--- config.mk ---
export PLATFORM = asap7
export DESIGN_NAME = loproc_irq_ctrl
export DESIGN_NICKNAME = d
export VERILOG_FILES = /design/src/rtl/loproc_irq_ctrl_pkg.sv /design/src/rtl/loproc_prio_enc.sv /design/src/rtl/loproc_irq_ctrl.sv
export SDC_FILE = /design/constraint.sdc
export NUM_CORES = 1
export LEC_CHECK = 0
export BUFFER_PORTS_ARGS = -buffer_cell BUFx2_ASAP7_75t_R
export CORE_MARGIN = 1.2
export CORE_UTILIZATION = 55
export CORNER = WC
export CTS_BUF_LIST = BUFx16f_ASAP7_75t_R
export CTS_CLUSTER_DIAMETER = 15
export DETAILED_ROUTE_END_ITERATION = 7
export PLACE_DENSITY = 0.91
export SKIP_CTS_REPAIR_TIMING = 1
export SYNTH_ARGS = -nofsm -noshare
export SYNTH_HDL_FRONTEND = slang
export SYNTH_HIERARCHICAL = 1
export SYNTH_MINIMUM_KEEP_SIZE = 0
export SYNTH_SLANG_ARGS = --single-unit
--- constraint.sdc ---
# times in ps, capacitances in fF
create_clock -name clk -period 1175 [get_ports clk]
set_clock_uncertainty 20 [all_clocks]
set_input_delay 235 -clock clk [delete_from_list [all_inputs] [get_ports clk]]
set_output_delay 235 -clock clk [all_outputs]
set_load 5 [all_outputs]
--- src/rtl/loproc_irq_ctrl_pkg.sv ---
// Shared definitions for the loproc interrupt sequencer: FSM states,
// config register offsets and parameter defaults.
package loproc_irq_ctrl_pkg;

  localparam int          INSTRUCTION_WIDTH = 32;
  localparam int          VEC_SHIFT_DEF     = 4;
  localparam logic [31:0] VEC_BASE_DEF      = 32'h5000_2000;

  typedef enum logic [2:0] {
    ST_IDLE     = 3'd0,
    ST_ARM      = 3'd1,
    ST_DISPATCH = 3'd2,
    ST_SERVICE  = 3'd3,
    ST_RETURN   = 3'd4
  } irq_state_t;

  typedef enum logic [1:0] {
    CFG_MASK  = 2'd0,
    CFG_VBASE = 2'd1,
    CFG_GEN   = 2'd2,
    CFG_CLR   = 2'd3
  } cfg_addr_t;

endpackage

--- src/rtl/loproc_prio_enc.sv ---
// Fixed-priority encoder: the lowest set request index wins.
module loproc_prio_enc #(
  parameter int NUM_IRQ = 8
) (
  input  logic [NUM_IRQ-1:0] i_req,
  output logic               o_valid,
  output logic [4:0]         o_id
);

  // Scanning from the top down lets the lowest index overwrite last.
  always_comb begin
    o_valid = 1'b0;
    o_id    = 5'd0;
    for (int i = NUM_IRQ - 1; i >= 0; i--) begin
      if (i_req[i]) begin
        o_valid = 1'b1;
        o_id    = 5'(i);
      end
    end
  end

endmodule

--- src/rtl/loproc_irq_ctrl.sv ---
// Interrupt sequencer beside loproc_pc: latches edges, masks/prioritises,
// dispatches at a safe fetch boundary and replays the return address on iret.
module loproc_irq_ctrl
  import loproc_irq_ctrl_pkg::*;
#(
  parameter int                NUM_IRQ      = 8,
  parameter int                ADDR_W       = INSTRUCTION_WIDTH,
  parameter int                VEC_SHIFT    = VEC_SHIFT_DEF,
  parameter logic [ADDR_W-1:0] VEC_BASE_RST = ADDR_W'(VEC_BASE_DEF)
) (
  input  logic                clk,
  input  logic                rst_n,
  input  logic [NUM_IRQ-1:0]  i_irq_src,
  input  logic                i_cfg_we,
  input  logic [1:0]          i_cfg_addr,
  input  logic [ADDR_W-1:0]   i_cfg_wdata,
  input  logic                i_pc_load,
  input  logic [1:0]          i_pc_jump,
  input  logic [ADDR_W-1:0]   i_pc_next_addr,
  input  logic                i_iret,
  output logic                o_irq_interrupt,
  output logic [ADDR_W-1:0]   o_irq_vector_addr,
  output logic [ADDR_W-1:0]   o_epc,
  output logic                o_ret_jump,
  output logic [ADDR_W-1:0]   o_ret_addr,
  output logic                o_irq_active,
  output logic [4:0]          o_irq_id,
  output logic [NUM_IRQ-1:0]  o_pending
);

  irq_state_t          r_state, w_state_nxt;
  logic [NUM_IRQ-1:0]  r_src_prev, r_pending, r_mask;
  logic                r_gen;
  logic [ADDR_W-1:0]   r_vec_base, r_vec, r_epc;
  logic [4:0]          r_irq_id;

  logic [NUM_IRQ-1:0]  w_set, w_clr, w_cand;
  logic                w_cand_valid, w_req, w_boundary, w_arm_latch;
  logic [4:0]          w_win_id;
  logic [ADDR_W-1:0]   w_win_ext, w_vec;

  assign w_set  = i_irq_src & ~r_src_prev;
  assign w_cand = r_pending & r_mask;

  loproc_prio_enc #(.NUM_IRQ(NUM_IRQ)) u_prio_enc (
    .i_req   (w_cand),
    .o_valid (w_cand_valid),
    .o_id    (w_win_id)
  );

  assign w_req      = r_gen & w_cand_valid;
  assign w_boundary = i_pc_load && (i_pc_jump == 2'b00) && !i_iret;
  assign w_win_ext  = ADDR_W'(w_win_id);
  assign w_vec      = r_vec_base + (w_win_ext << VEC_SHIFT);

  always_comb begin
    w_clr = '0;
    if (r_state == ST_DISPATCH)
      w_clr = NUM_IRQ'(1) << r_irq_id;
    if (i_cfg_we && (i_cfg_addr == CFG_CLR))
      w_clr = w_clr | i_cfg_wdata[NUM_IRQ-1:0];
  end

  // A new edge in the same cycle as a clear keeps the bit set.
  always_ff @(posedge clk or negedge rst_n) begin
    if (!rst_n) begin
      r_src_prev <= '0;
      r_pending  <= '0;
    end else begin
      r_src_prev <= i_irq_src;
      r_pending  <= (r_pending & ~w_clr) | w_set;
    end
  end

  always_ff @(posedge clk or negedge rst_n) begin
    if (!rst_n) begin
      r_mask     <= '0;
      r_gen      <= 1'b0;
      r_vec_base <= VEC_BASE_RST;
    end else if (i_cfg_we) begin
      case (i_cfg_addr)
        CFG_MASK:  r_mask     <= i_cfg_wdata[NUM_IRQ-1:0];
        CFG_VBASE: r_vec_base <= i_cfg_wdata;
        CFG_GEN:   r_gen      <= i_cfg_wdata[0];
        default:   ;
      endcase
    end
  end

  always_ff @(posedge clk or negedge rst_n) begin
    if (!rst_n)
      r_state <= ST_IDLE;
    else
      r_state <= w_state_nxt;
  end

  always_comb begin
    w_state_nxt = r_state;
    w_arm_latch = 1'b0;
    case (r_state)
      ST_IDLE:     if (w_req) w_state_nxt = ST_ARM;
      ST_ARM: begin
        if (!w_req) begin
          w_state_nxt = ST_IDLE;
        end else if (w_boundary) begin
          w_arm_latch = 1'b1;
          w_state_nxt = ST_DISPATCH;
        end
      end
      ST_DISPATCH: w_state_nxt = ST_SERVICE;
      ST_SERVICE:  if (i_iret) w_state_nxt = ST_RETURN;
      ST_RETURN:   w_state_nxt = ST_IDLE;
      default:     w_state_nxt = ST_IDLE;
    endcase
  end

  // Vector is frozen here so a later base write cannot disturb this dispatch.
  always_ff @(posedge clk or negedge rst_n) begin
    if (!rst_n) begin
      r_epc    <= '0;
      r_irq_id <= 5'd0;
      r_vec    <= '0;
    end else if (w_arm_latch) begin
      r_epc    <= i_pc_next_addr;
      r_irq_id <= w_win_id;
      r_vec    <= w_vec;
    end
  end

  assign o_irq_interrupt   = (r_state == ST_DISPATCH);
  assign o_irq_vector_addr = o_irq_interrupt ? r_vec : '0;
  assign o_ret_jump        = (r_state == ST_RETURN);
  assign o_ret_addr        = o_ret_jump ? r_epc : '0;
  assign o_irq_active      = (r_state == ST_SERVICE);
  assign o_epc             = r_epc;
  assign o_irq_id          = r_irq_id;
  assign o_pending         = r_pending;

endmodule

== Yosys cells after proc, flatten, opt, wreduce, memory -nomap -nowiden ==
Cells that the tools add are included.

* Register bits: 129
* Logic and storage cells: 68

* Bitwise gates (word level): 8
* Eq/ne operators: 10
* Shifts and indexed selects: 1
* Multiplexer cells: 28
* Reductions and logical operators: 11
* Add/subtract/negate cells: 1

{| class="wikitable"
|+ Operators by type and width
! operator !! number
|-
| $mux 32 || 2
|-
| $mux 3 || 12
|-
| $add 32x9->32 || 1
|-
| $and 8x8->8 || 3
|-
| $mux 8 || 2
|-
| $not 8->8 || 2
|-
| $or 8x8->8 || 2
|-
| $pmux 3 s4 || 1
|-
| $mux 1 || 11
|-
| $shl 1x5->8 const A || 1
|-
| $eq 3x2->1 const B || 2
|-
| $reduce_and 2->1 || 3
|-
| $eq 2x2->1 const B || 2
|-
| $logic_not 2->1 || 2
|-
| $ne 2x2->1 const B || 2
|-
| $eq 3x1->1 const B || 1
|-
| $eq 3x3->1 const B || 1
|-
| $logic_and 1x1->1 || 3
|-
| $logic_not 3->1 || 1
|-
| $ne 3x3->1 const B || 1
|-
| $reduce_and 3->1 || 1
|-
| $eq 2x1->1 const B || 1
|-
| $and 1x1->1 || 1
|-
| $logic_not 1->1 || 1
|}

== Depth between registers and ports, before layout ==
Gate-level depths: netlist of run 1.

* Word-level depth: 12
* Mapped depth: 14

== By module ==
The synthesis of run 1 kept the hierarchy.

{| class="wikitable"
|+ Modules (own cells, without submodules)
! module !! cells each !! times used !! area an instance (um^2)
|-
| loproc_irq_ctrl || 686 || 1 || 98.590
|-
| loproc_prio_enc || 21 || 1 || 1.706
|}

== Worst setup path after synthesis of run 1 ==
No wires, ideal clock.

* Path type: reg2reg
* Start point: register r_mask[5]
* End point: register r_vec[23]
* Path slack: 526.3 ps
* Required time: 1,121.7 ps
* Clock period less this slack: 648.7 ps
* Library setup time: 33.3 ps
* Data arrival time: 595.5 ps
* Cell stages (with the launch flop): 15
* Cells stage by stage: DFFASRHQNx1 -> NOR2x1 -> NOR2x1 -> OA21x2 -> OA211x2 -> BUFx2 -> INVx1 -> OA211x2 -> OR4x1 -> BUFx6f -> AO21x2 -> BUFx3 -> OAI21x1 -> OA211x2 -> BUFx2

{| class="wikitable"
|+ RTL lines
! item !! RTL line !! source
|-
| from (decl) || loproc_irq_ctrl.sv:32 || <nowiki>logic [NUM_IRQ-1:0] r_src_prev, r_pending, r_mask;</nowiki>
|-
| from (signal assigned) || loproc_irq_ctrl.sv:82 || <nowiki>CFG_MASK: r_mask <= i_cfg_wdata[NUM_IRQ-1:0];</nowiki>
|-
| $and 8x8->8 || loproc_irq_ctrl.sv:43 || <nowiki>assign w_cand = r_pending & r_mask;</nowiki>
|-
| net w_cand[5] || loproc_irq_ctrl.sv:37 || <nowiki>logic [NUM_IRQ-1:0] w_set, w_clr, w_cand;</nowiki>
|-
| $mux 3 (6 in series) || loproc_prio_enc.sv:15 || <nowiki>if (i_req[i]) begin</nowiki>
|-
| net w_win_id[1] || loproc_irq_ctrl.sv:39 || <nowiki>logic [4:0] w_win_id;</nowiki>
|-
| $add 32x9->32 || loproc_irq_ctrl.sv:54 || <nowiki>assign w_vec = r_vec_base + (w_win_ext << VEC_SHIFT);</nowiki>
|-
| to (signal assigned) || loproc_irq_ctrl.sv:126 || <nowiki>r_vec <= w_vec;</nowiki>
|-
| to (decl) || loproc_irq_ctrl.sv:34 || <nowiki>logic [ADDR_W-1:0] r_vec_base, r_vec, r_epc;</nowiki>
|}

The timed path passes the listed nets, and every way through them passes these cells.
A chain may end at the register's enable or synchronous reset.

== Worst setup path in the final report of run 1 ==
* Start point: register r_state[0]
* End point: output port o_irq_vector_addr[7]

* Word-level cells in the longest chain between the ends: 2

{| class="wikitable"
|+ RTL lines
! item !! RTL line !! source
|-
| from (decl) || loproc_irq_ctrl.sv:31 || <nowiki>irq_state_t r_state, w_state_nxt;</nowiki>
|-
| from (signal assigned) || loproc_irq_ctrl.sv:94 || <nowiki>r_state <= w_state_nxt;</nowiki>
|-
| $eq 3x2->1 || loproc_irq_ctrl.sv:130 || <nowiki>assign o_irq_interrupt = (r_state == ST_DISPATCH);</nowiki>
|-
| $mux 32 || loproc_irq_ctrl.sv:131 || <nowiki>assign o_irq_vector_addr = o_irq_interrupt ? r_vec : '0;</nowiki>
|-
| to (decl) || loproc_irq_ctrl.sv:22 || <nowiki>output logic [ADDR_W-1:0] o_irq_vector_addr,</nowiki>
|}

Every way passes these cells.

==> qor.txt, run 1 <==
Status - finished clean
Row count - 49
Post-route design area - 126.6 um2
RD Place Congestion - 0.5420
Post-synthesis compound-gate area fraction - 16.57%
Worst path max stage delay - 131 ps
DIE WIDTH - 15.90 um
Die Span Y - 15.90 um
Hold Path Class - flip-flop to flip-flop
Adder-cell area share of the yosys netlist - 0.3344%
Total routed wirelength - 2243 um
Pre-CTS WS - 418.2 ps
Core Util, Final - 71.17%
XOR/XNOR Fraction of Synth Area - 2.413%
Share of cells above drive strength 1 - 32.42%
Achievable frequency - 1215 MHz
Starting Density - 56.38%
WL per Instance - 2.004 um
P&R area growth vs syn - 26.24%
Cells after synthesis - 707
Setup crit start kind - flip-flop
DRC violations left - 0
WP buf/inv - 3
Clk slew on worst S/H paths - 16 ps
Slew @ Worst Pin - 245.2 ps
TritonCTS clock tree - done
Critical Path RT - 920 ps
Crit end category - output port
CTS Sinks - 129
Maximum vdd drop - 0.001490 V
Ys Warns - 33
Library cells used by synthesis - 37
H-tree levels - 4
Crit-path most repeated cell - BUFx2
Crit path max-delay family - buffers and inverters
Placed inst area - 120.0 um2
Crit path DAT - 568 ps
Setup TNS - 0 ps
Fin nets - 1,091
Post-DP HPWL - 1670 um
First-pass GRT wire length - 3537 um
Syn_area_per_cell - 0.1419 um2
Post-route setup slack - 351.6 ps
Vias in the first global route - 6,997
Synthesized flop and latch total - 129
Final hold vios - 0
Vias per inst - 6.720
Fillcell total - 871
Post-DRT Antenna Nets - 0
CP Class - flip-flop to output port
DP Cell Count - 1,088
Drt pass-1 iters - 4
Via count - 7,520
Non-Filler Instances - 1,119
# IOs - 193
Area of the die - 252.9 um2
Largest family of logic cells by synthesized area - simple AND/OR/NAND/NOR gates
Port bufs - 192
CTS buffer count - 17
Async S/R FF share, synth - 100.0%
Worst-skew pair later-pin latency - 82 ps
Mapped Area - 100.3 um2
Slew HR - 23.39%
Tcrit/Tclk final - 70.07%
Core area - 177.9 um2
# diodes - 0
Tot GR Track Use - 10.98%
Tot Pwr - 474.8 uW
Maxcap violations - 0
Tmin final - 823.4 ps
Crit path max-delay cell type - BUFx2
Sequential area share after synthesis - 48.76%
Power Dens Cells - 3750 nW/um2
Final-report max-slew violation count - 0
DR iter-0 viols - 277
Gr ovfl total - 0
Hold_ws - 67.12 ps
Clock buffer depth - 2
Leak - 1325 nW
Largest net degree at the start of global routing - 75
Crit path max fanout - 19
Setup-failing EPs final - 0
Unrepaired setup endpoints after global routing - false
Crit-path cells - INVx1, OR3x1, BUFx2, NOR2x1, BUFx2
Dominant synthesized flop cell - DFFASRHQNx1
Simple-gate share of the synthesized area - 24.58%
Root Driver - BUFx16f
[report_power, final]
group	internal, mW	switching [mW]
Combinational	0.0710	0.101
Clock	0.0814	0.0487
Sequential	0.140	0.0310
Total	0.293	0.181
[cell type report]
| type | instances | area [um2] | area share [%] |
|---|---|---|---|
| tap | 98 | 2.858 | 2.257 |
| sequential | 129 | 48.90 | 38.62 |
| clock inverter | 14 | 1.152 | 0.9097 |
| clock buffer | 17 | 5.453 | 4.307 |
| multi-input combinational | 445 | 44.03 | 34.78 |
| timing repair buffer | 201 | 14.80 | 11.69 |
| inverter | 84 | 3.689 | 2.913 |
| tie | 131 | 5.730 | 4.526 |
[routing by layer]
metal | GRT usage, % | wire [um] | vias to the layer above
M1 | - | - | 2772
M2 | 25.36 | 718 | 3970
M3 | 20.98 | 1051 | 665
M4 | 3.881 | 363 | 113
M5 | 3.943 | 110 | 0
M6 | 0 | 0 | 0
M7 | 0 | 0 | -
[logic make-up after synthesis]
logic type / count (synthesis)
compound gates: 156
xor+xnor: 15
fa+ha+maj: 2
buf+inv: 131
flops: 129
simple gates: 272
other cells: 2
[final timing paths]
check / startpoint / endpoint / slack, ps / depth (start not counted)
worst min-delay path: r_vec[1]$_DFFE_PN0P_ / r_vec[1]$_DFFE_PN0P_ / 67 / 1
worst max register to register: r_mask[2]$_DFFE_PN0P_ / r_vec[28]$_DFFE_PN0P_ / 405 / 11
min in group asynchronous: rst_n / r_vec_base[17]$_DFFE_PN0P_ / 149 / 1
max in group asynchronous: rst_n / r_vec_base[13]$_DFFE_PN1P_ / 756 / 2
worst min register to register: r_vec[1]$_DFFE_PN0P_ / r_vec[1]$_DFFE_PN0P_ / 67 / 1
worst max-delay path: r_state[0]$_DFFE_PN0P_ / o_irq_vector_addr[7] / 352 / 5
[state kept, by name (all words and copies together) (netlist names), 3 cells and up]
name        cells
o_epc          32
r_vec          32
r_vec_base     32
o_pending       8
r_mask          8
r_src_prev      8
o_irq_id        5
r_state         3
[placed cells by master (no fill, tap or decap), drive strengths merged]
cell type / n
AND2: 55
AND3: 15
AND4: 4
AO21: 101
AO211: 1
AO221: 10
AO31: 6
AOI21: 11
AOI211: 3
AOI22: 2
BUF: 218
DFFASRHQN: 129
FA: 1
INV: 98
MAJ: 1
NAND2: 11
NAND3: 3
NOR2: 129
NOR3: 2
OA21: 3
OA211: 9
OA222: 1
OAI21: 9
OR2: 6
OR3: 24
OR4: 17
OR5: 6
TIEHI: 129
TIELO: 2
XNOR2: 11
XOR2: 4
[synthesized netlist by cell type, types with 10 or more instances]
| cell type | n | share of area, % |
|---|---|---|
| AND2x2 | 55 | 4.8 |
| AND3x1 | 15 | 1.3 |
| AO21x1 | 100 | 8.7 |
| AO221x1 | 10 | 1.5 |
| AOI21x1 | 11 | 1.3 |
| BUFx2 | 44 | 3.2 |
| DFFASRHQNx1 | 129 | 49 |
| INVx1 | 83 | 3.6 |
| NAND2x1 | 11 | 0.96 |
| NOR2x1 | 129 | 11 |
| OR3x1 | 24 | 2.1 |
| OR4x1 | 17 | 1.7 |
| XNOR2x2 | 10 | 1.6 |
Power figures use the tool's default switching activity.
==> inputs of run 2 (changes only) <==
- CORE_UTILIZATION: 55 -> 50
- PLACE_DENSITY: 0.91 -> 0.88
- clock period: 1175 -> 750 ps (I/O delays scaled with it)
==> qor.txt, run 2 (same netlist as run 1, synthesis figures left out) <==
Status - finished clean
Power Dens Cells - 5853 nW/um2 (+56%)
Share of cells above drive strength 1 - 32.65% (+0.23 points)
Gr ovfl total - 0 (unchanged)
Tmin final - 675.3 ps
Critical Path RT - 776 ps (-144 ps)
Drt pass-1 iters - 4 (unchanged)
Leak - 1344 nW (+1.4%)
Post-DRT Antenna Nets - 0 (unchanged)
Area of the multi-input gates - 44.03 um2 (unchanged)
Core area - 194.1 um2 (+9.1%)
CTS buffer count - 17 (unchanged)
Reg area - 48.90 um2 (unchanged)
Setup crit start kind - flip-flop
Combinational power share - 36.4% (about the same)
Maxcap violations - 0 (unchanged)
Crit path max-delay family - simple AND/OR/NAND/NOR gates
WP buf/inv - 2 (-1)
Tot GR Track Use - 10.18% (-0.80 points)
CTS Sinks - 129 (unchanged)
Root Driver - BUFx16f
Row count - 51 (+4.1%)
Port bufs - 192 (unchanged)
Slew @ Worst Pin - 222.3 ps (-22.88 ps)
Area of the die - 274.3 um2 (+8.5%)
Fin nets - 1,096 (+0.46%)
DR iter-0 viols - 151 (-45%)
Crit path max-delay cell type - DFFASRHQNx1
Sw power - 284.8 uW (+57%)
Internal Power - 458.8 uW (+57%)
Hold Path Class - primary input to flip-flop
Unrepaired setup endpoints after global routing - false
Vias in the first global route - 7,042 (+0.64%)
Sw Share - 38.23% (+0.13 points)
Hold_sp - i_irq_src[4]
DRC violations left - 0 (unchanged)
Grt M3 use - 19.27% (-1.7 points)
CP Class - flip-flop to flip-flop
CP startpoint - o_pending[2]$_DFF_PN0_
Final-report max-slew violation count - 0 (unchanged)
M4 Resource Use GR - 3.573% (-0.31 points)
Post-route setup slack - 74.70 ps (-276.9 ps)
Crit path max fanout - 17 (-2)
R2r startpoint - o_pending[2]$_DFF_PN0_
Top Usage Layer GRT - M2
Worst-skew pair later-pin latency - 83 ps (about the same)
Achievable frequency - 1481 MHz
Final hold vios - 0 (unchanged)
RD Place Congestion - 0.5553 (+2.5%)
# IOs - 193 (unchanged)
Crit path DAT - 702 ps (+133 ps)
TritonCTS clock tree - done
Crit-path cells - NOR2x1, OR2x2, OR3x1, OR5x2, INVx1, OR3x1, OR3x1, BUFx3, OR5x1, OA211x2
Core Util, Final - 65.58% (-5.6 points)
Slew HR - 30.54% (+7.2 points)
Pre-CTS WS - 94.08 ps (-324.1 ps)
Vias per inst - 6.719 (about the same)
Clock power share - 27.5% (about the same)
Total routed wirelength - 2288 um (+2.0%)
P&R area growth vs syn - 26.89%
Via count - 7,579 (+0.78%)
Fillcell total - 990 (+14%)
Die Span Y - 16.56 um (+4.2%)
Largest net degree at the start of global routing - 63 (-16%)
Part of the power in registers - 36.1% (about the same)
M2 usage - 24.10% (-1.3 points)
Clock buffer depth - 2 (unchanged)
Maximum vdd drop - 0.002281 V (+53%)
Crit end category - flip-flop
Post-DP HPWL - 1740 um (+4.2%)
Setup-failing EPs final - 0 (unchanged)
Most frequent cells in the layout - BUFx2 (195), NOR2x1 (129), DFFASRHQNx1 (129), TIEHIx1 (129), AO21x1 (100)
WL per Instance - 2.028 um (+1.2%)
First-pass GRT wire length - 3658 um (+3.4%)
Starting Density - 51.68% (-4.7 points)
Placed inst area - 120.7 um2 (+0.56%)
Crit-path most repeated cell - OR3x1
Post-route design area - 127.3 um2 (+0.52%)
Setup TNS - 0 ps (unchanged)
Worst path max stage delay - 97 ps (-35 ps)
# diodes - 0 (unchanged)
Commonest non-fill, non-tap cell in the layout - BUFx2
Clk slew on worst S/H paths - 17 ps (about the same)
H-tree levels - 4 (unchanged)
DIE WIDTH - 16.56 um (+4.2%)
Tcrit/Tclk final - 90.04%
[run 2: cell types whose count changed in the layout (fill, tap and decap cells not counted)]
cell / before / now
INVx5: 4 / 5
INVx1: 83 / 84
INVx3: 3 / 2
INVx4: 2 / 1
BUFx5: 3 / 2
BUFx3: 1 / 7
BUFx6f: 0 / 2
BUFx2: 197 / 195
[run 2: final timing paths]
check | endpoint | slack (ps) | cells past startpoint
max | r_vec[17]$_DFFE_PN0P_ | 75 | 10
min | r_src_prev[4]$_DFF_PN0_ | 51 | 1
max reg2reg | r_vec[17]$_DFFE_PN0P_ | 75 | 10
min reg2reg | r_vec[2]$_DFFE_PN0P_ | 67 | 1
max in group asynchronous | o_epc[5]$_DFFE_PN0P_ | 450 | 2
min in group asynchronous | r_vec_base[20]$_DFFE_PN0P_ | 78 | 1
[run 2: worst register-to-register path: cells and delay by family (launching register included)]
family | cells | stage delay, ps
flops | 1 | 97
buf+inv | 2 | 96
simple gates | 7 | 387
compound gates | 1 | 40
[run 2: per-layer routing]
metal  vias to the layer above  part of all wire (%)  wire length [um]
M7                           -                     0                 0
M6                           0                     0                 0
M5                           0                   4.4               101
M4                         105                    12               279
M3                         623                    46              1062
M2                        4069                    37               845
M1                        2782                     -                 -
[run 2: final cells by class]
cell class / instances / share of cell area, %
tap: 102 / 2.337
multi-input combinational: 445 / 34.60
tie: 131 / 4.502
sequential: 129 / 38.42
inverter: 84 / 2.898
clock inverter: 14 / 0.8936
timing repair buffer: 206 / 12.06
clock buffer: 17 / 4.285
[run 2: per-stage QoR]
stage / hold slack [ps] / cells / power [mW]
CTS: 49.86 / 1128 / 0.7467
global placement: 66.64 / 1097 / 0.5376
global route: 47.00 / 1128 / 0.7686
detailed placement: 67.95 / 1097 / 0.5415
floorplan: 62.25 / 836 / 0.4731
finish: 51.41 / 1128 / 0.7450
[run 2: power by group through the flow]
| stage | Sequential, mW | Combinational (mW) | Clock (mW) |
|---|---|---|---|
| 2_1_floorplan | 0.261 | 0.212 | 0 |
| 3_3_place_gp | 0.269 | 0.268 | 0 |
| 3_5_place_dp | 0.271 | 0.271 | 0 |
| 4_1_cts | 0.269 | 0.272 | 0.206 |
| 5_1_grt | 0.273 | 0.284 | 0.212 |
| 6_report | 0.269 | 0.271 | 0.205 |
==> inputs of run 3 (changes only) <==
- CORE_UTILIZATION: 50 -> 49
- PLACE_DENSITY: 0.88 -> 0.87
- SYNTH_HIERARCHICAL: 1 -> default
- SYNTH_MINIMUM_KEEP_SIZE: 0 -> default
==> qor.txt, run 3 <==
Status - finished clean
Setup-failing EPs final - 0 (unchanged)
Fin nets - 1,070 (-2.4%)
Cells after synthesis - 693 (-2.0%)
Crit path max-delay cell type - DFFASRHQNx1
Via count - 7,331 (-3.3%)
M3 Wirelength - 985 um (-7.3%)
Crit-path cells - INVx1, OR3x1, BUFx2, NOR2x1, BUFx2
CTS buffer count - 17 (unchanged)
Fillcell total - 968 (-2.2%)
Area leader, netlist - DFFASRHQNx1
P&R area growth vs syn - 27.54%
Drt pass-1 iters - 4 (unchanged)
RD Place Congestion - 0.5755 (+3.6%)
Unrepaired setup endpoints after global routing - false
Worst-skew pair later-pin latency - 83 ps (about the same)
Power Dens Cells - 5161 nW/um2 (-12%)
Sequential area share after synthesis - 48.82% (+0.060 points)
Maximum vdd drop - 0.002525 V (+11%)
Post-synthesis compound-gate area fraction - 16.60% (+0.030 points)
TritonCTS clock tree - done
Share of cells above drive strength 1 - 29.87% (-2.8 points)
WP buf/inv - 3 (+1)
Synth top cells by count - NOR2x1 (142), DFFASRHQNx1 (127), AO21x1 (94), INVx1 (73), BUFx2 (50)
Synthesized flop and latch total - 127 (-1.6%)
Hold Path Depth - 1 (unchanged)
DR iter-0 viols - 201 (+33%)
Commonest non-fill, non-tap cell in the layout - BUFx2
Die Span Y - 16.59 um (+0.14%)
Reg2Reg Depth - 7 (-3)
Total routed wirelength - 2157 um (-5.7%)
Hold Path Class - primary input to flip-flop
Slew @ Worst Pin - 241.4 ps (+19.11 ps)
Largest family of logic cells by synthesized area - simple AND/OR/NAND/NOR gates
Root Driver - BUFx16f
Gr ovfl total - 0 (unchanged)
Setup TNS - 0 ps (unchanged)
CP startpoint - r_state[2]$_DFFE_PN0P_
Most frequent cell after synthesis - NOR2x1
Largest net degree at the start of global routing - 75 (+19%)
M2 WL - 800 um (-5.3%)
CP Class - flip-flop to output port
Crit path max-delay family - buffers and inverters
Clock buffer depth - 2 (unchanged)
R2r startpoint - o_pending[4]$_DFF_PN0_
Dominant synthesized flop cell - DFFASRHQNx1
Port bufs - 190 (-1.0%)
Setup slack, reg-to-reg - 131 ps (+57 ps)
Row count - 51 (unchanged)
DP Cell Count - 1,071 (-2.4%)
Reg area - 48.14 um2 (-1.6%)
Crit-path most repeated cell - BUFx2
Library cells used by synthesis - 32 (-14%)
Post-DRT Antenna Nets - 0 (unchanged)
Post-DP HPWL - 1661 um (-4.5%)
Final-report max-slew violation count - 0 (unchanged)
Crit path max fanout - 13 (-4)
Tcrit/Tclk final - 90.38% (+0.34 points)
Final hold vios - 0 (unchanged)
Slew HR - 24.57% (-6.0 points)
Mapped Area - 98.62 um2 (-1.7%)
Area contributors post-synth - DFFASRHQNx1 (49%), NOR2x1 (13%), AO21x1 (8.3%), AND3x1 (4.1%), BUFx2 (3.7%)
Levels on crit path - 5 (-5)
# diodes - 0 (unchanged)
Vias per inst - 6.646 (-1.1%)
Starting Density - 50.82% (-0.86 points)
Core Util, Final - 64.81% (-0.77 points)
Maxcap violations - 0 (unchanged)
Non-Filler Instances - 1,103 (-2.2%)
Area of the die - 275.1 um2 (+0.28%)
Clk slew on worst S/H paths - 18 ps (about the same)
Leak - 1321 nW (-1.7%)
Setup crit start kind - flip-flop
# IOs - 193 (unchanged)
Syn_area_per_cell - 0.1423 um2 (+0.31%)
Crit path DAT - 508 ps (-194 ps)
Core area - 194.1 um2 (unchanged)
Ys Warns - 1 (-97%)
Worst path max stage delay - 139 ps (+42 ps)
Tot Pwr - 649.1 uW (-13%)
XOR/XNOR Fraction of Synth Area - 4.361% (+1.9 points)
Crit end category - output port
Synth top area share - 48.82% (+0.060 points)
DIE WIDTH - 16.59 um (+0.14%)
First-pass GRT wire length - 3421 um (-6.5%)
Critical Path RT - 580 ps (-196 ps)
Most frequent cells in the layout - BUFx2 (194), NOR2x1 (142), DFFASRHQNx1 (127), TIEHIx1 (127), AO21x1 (94)
Vias in the first global route - 6,637 (-5.8%)
DRC violations left - 0 (unchanged)
Area of the multi-input gates - 43.23 um2 (-1.8%)
Simple-gate share of the synthesized area - 22.66% (-1.9 points)
Wire length on M4 - 256 um (-8.2%)
Tot GR Track Use - 9.496% (-0.69 points)
WL per Instance - 1.956 um (-3.6%)
Tmin final - 677.9 ps (+2.560 ps)
CTS Sinks - 127 (-1.6%)
Hold_sp - i_irq_src[7]
H-tree levels - 4 (unchanged)
Async S/R FF share, synth - 100.0% (unchanged)
Adder-cell area share of the yosys netlist - 0.2070% (-0.13 points)
Achievable frequency - 1475 MHz (-0.38%)
## run 3: changes by cell type in the layout (fill, tap and decap cells not counted), sizes merged, moves of 10 or more
cell   before  now
INV        98   85
AND2       55    6
NOR2      129  142
OA21        3   22
AND3       15   46
OR3        24    6
AO221      10    0
XNOR2      11   24
## run 3: per-layer routing
metal	up-vias	GRT usage [%]
M7	-	0
M6	0	0
M5	4	3.724
M4	118	3.279
M3	564	17.53
M2	3938	22.35
M1	2707	-
## run 3: cell families after synthesis
group | Yosys count
AO/OA/AOI/OAI | 164
XOR/XNOR | 25
adder cells (fa/ha/maj) | 1
buffers and inverters | 126
flip-flops | 127
other | 2
AND/OR/NAND/NOR | 248
## run 3: per-stage QoR
stage / cell area (um2) / hold slack [ps] / worst slack, ps
after floorplan: 104.2 / 62.95 / 217.8
after global placement: 118.3 / 67.57 / 157.4
after detailed placement: 118.3 / 68.00 / 145.3
after CTS: 125.8 / 48.82 / 72.10
after global routing: 125.8 / 48.78 / 51.16
final: 125.8 / 51.37 / 72.14
## run 3: area by class of cell
class | instances | share of cell area, %
Sequential cell | 127 | 38.28
Multi-Input combinational cell | 438 | 34.37
Timing Repair Buffer | 202 | 12.06
Tie cell | 129 | 4.486
Clock buffer | 17 | 4.335
Inverter | 73 | 2.539
Tap cell | 102 | 2.365
Clock inverter | 15 | 1.576
## run 3: final timing paths
path	to
worst max-delay path	o_irq_vector_addr[8]
worst min-delay path	r_src_prev[7]$_DFF_PN0_
worst max register to register	o_epc[0]$_DFFE_PN0P_
worst min register to register	r_vec[2]$_DFFE_PN0P_
max in group asynchronous	o_irq_id[1]$_DFFE_PN0P_
min in group asynchronous	r_vec_base[18]$_DFFE_PN0P_
## run 3: power by group
group | leakage [nW] | internal, mW | switching (mW) | total (mW)
sequential | 304 | 0.205 | 0.0459 | 0.252
combinational | 875 | 0.0845 | 0.103 | 0.189
clock | 142 | 0.129 | 0.0793 | 0.209
total | 1320 | 0.419 | 0.229 | 0.649
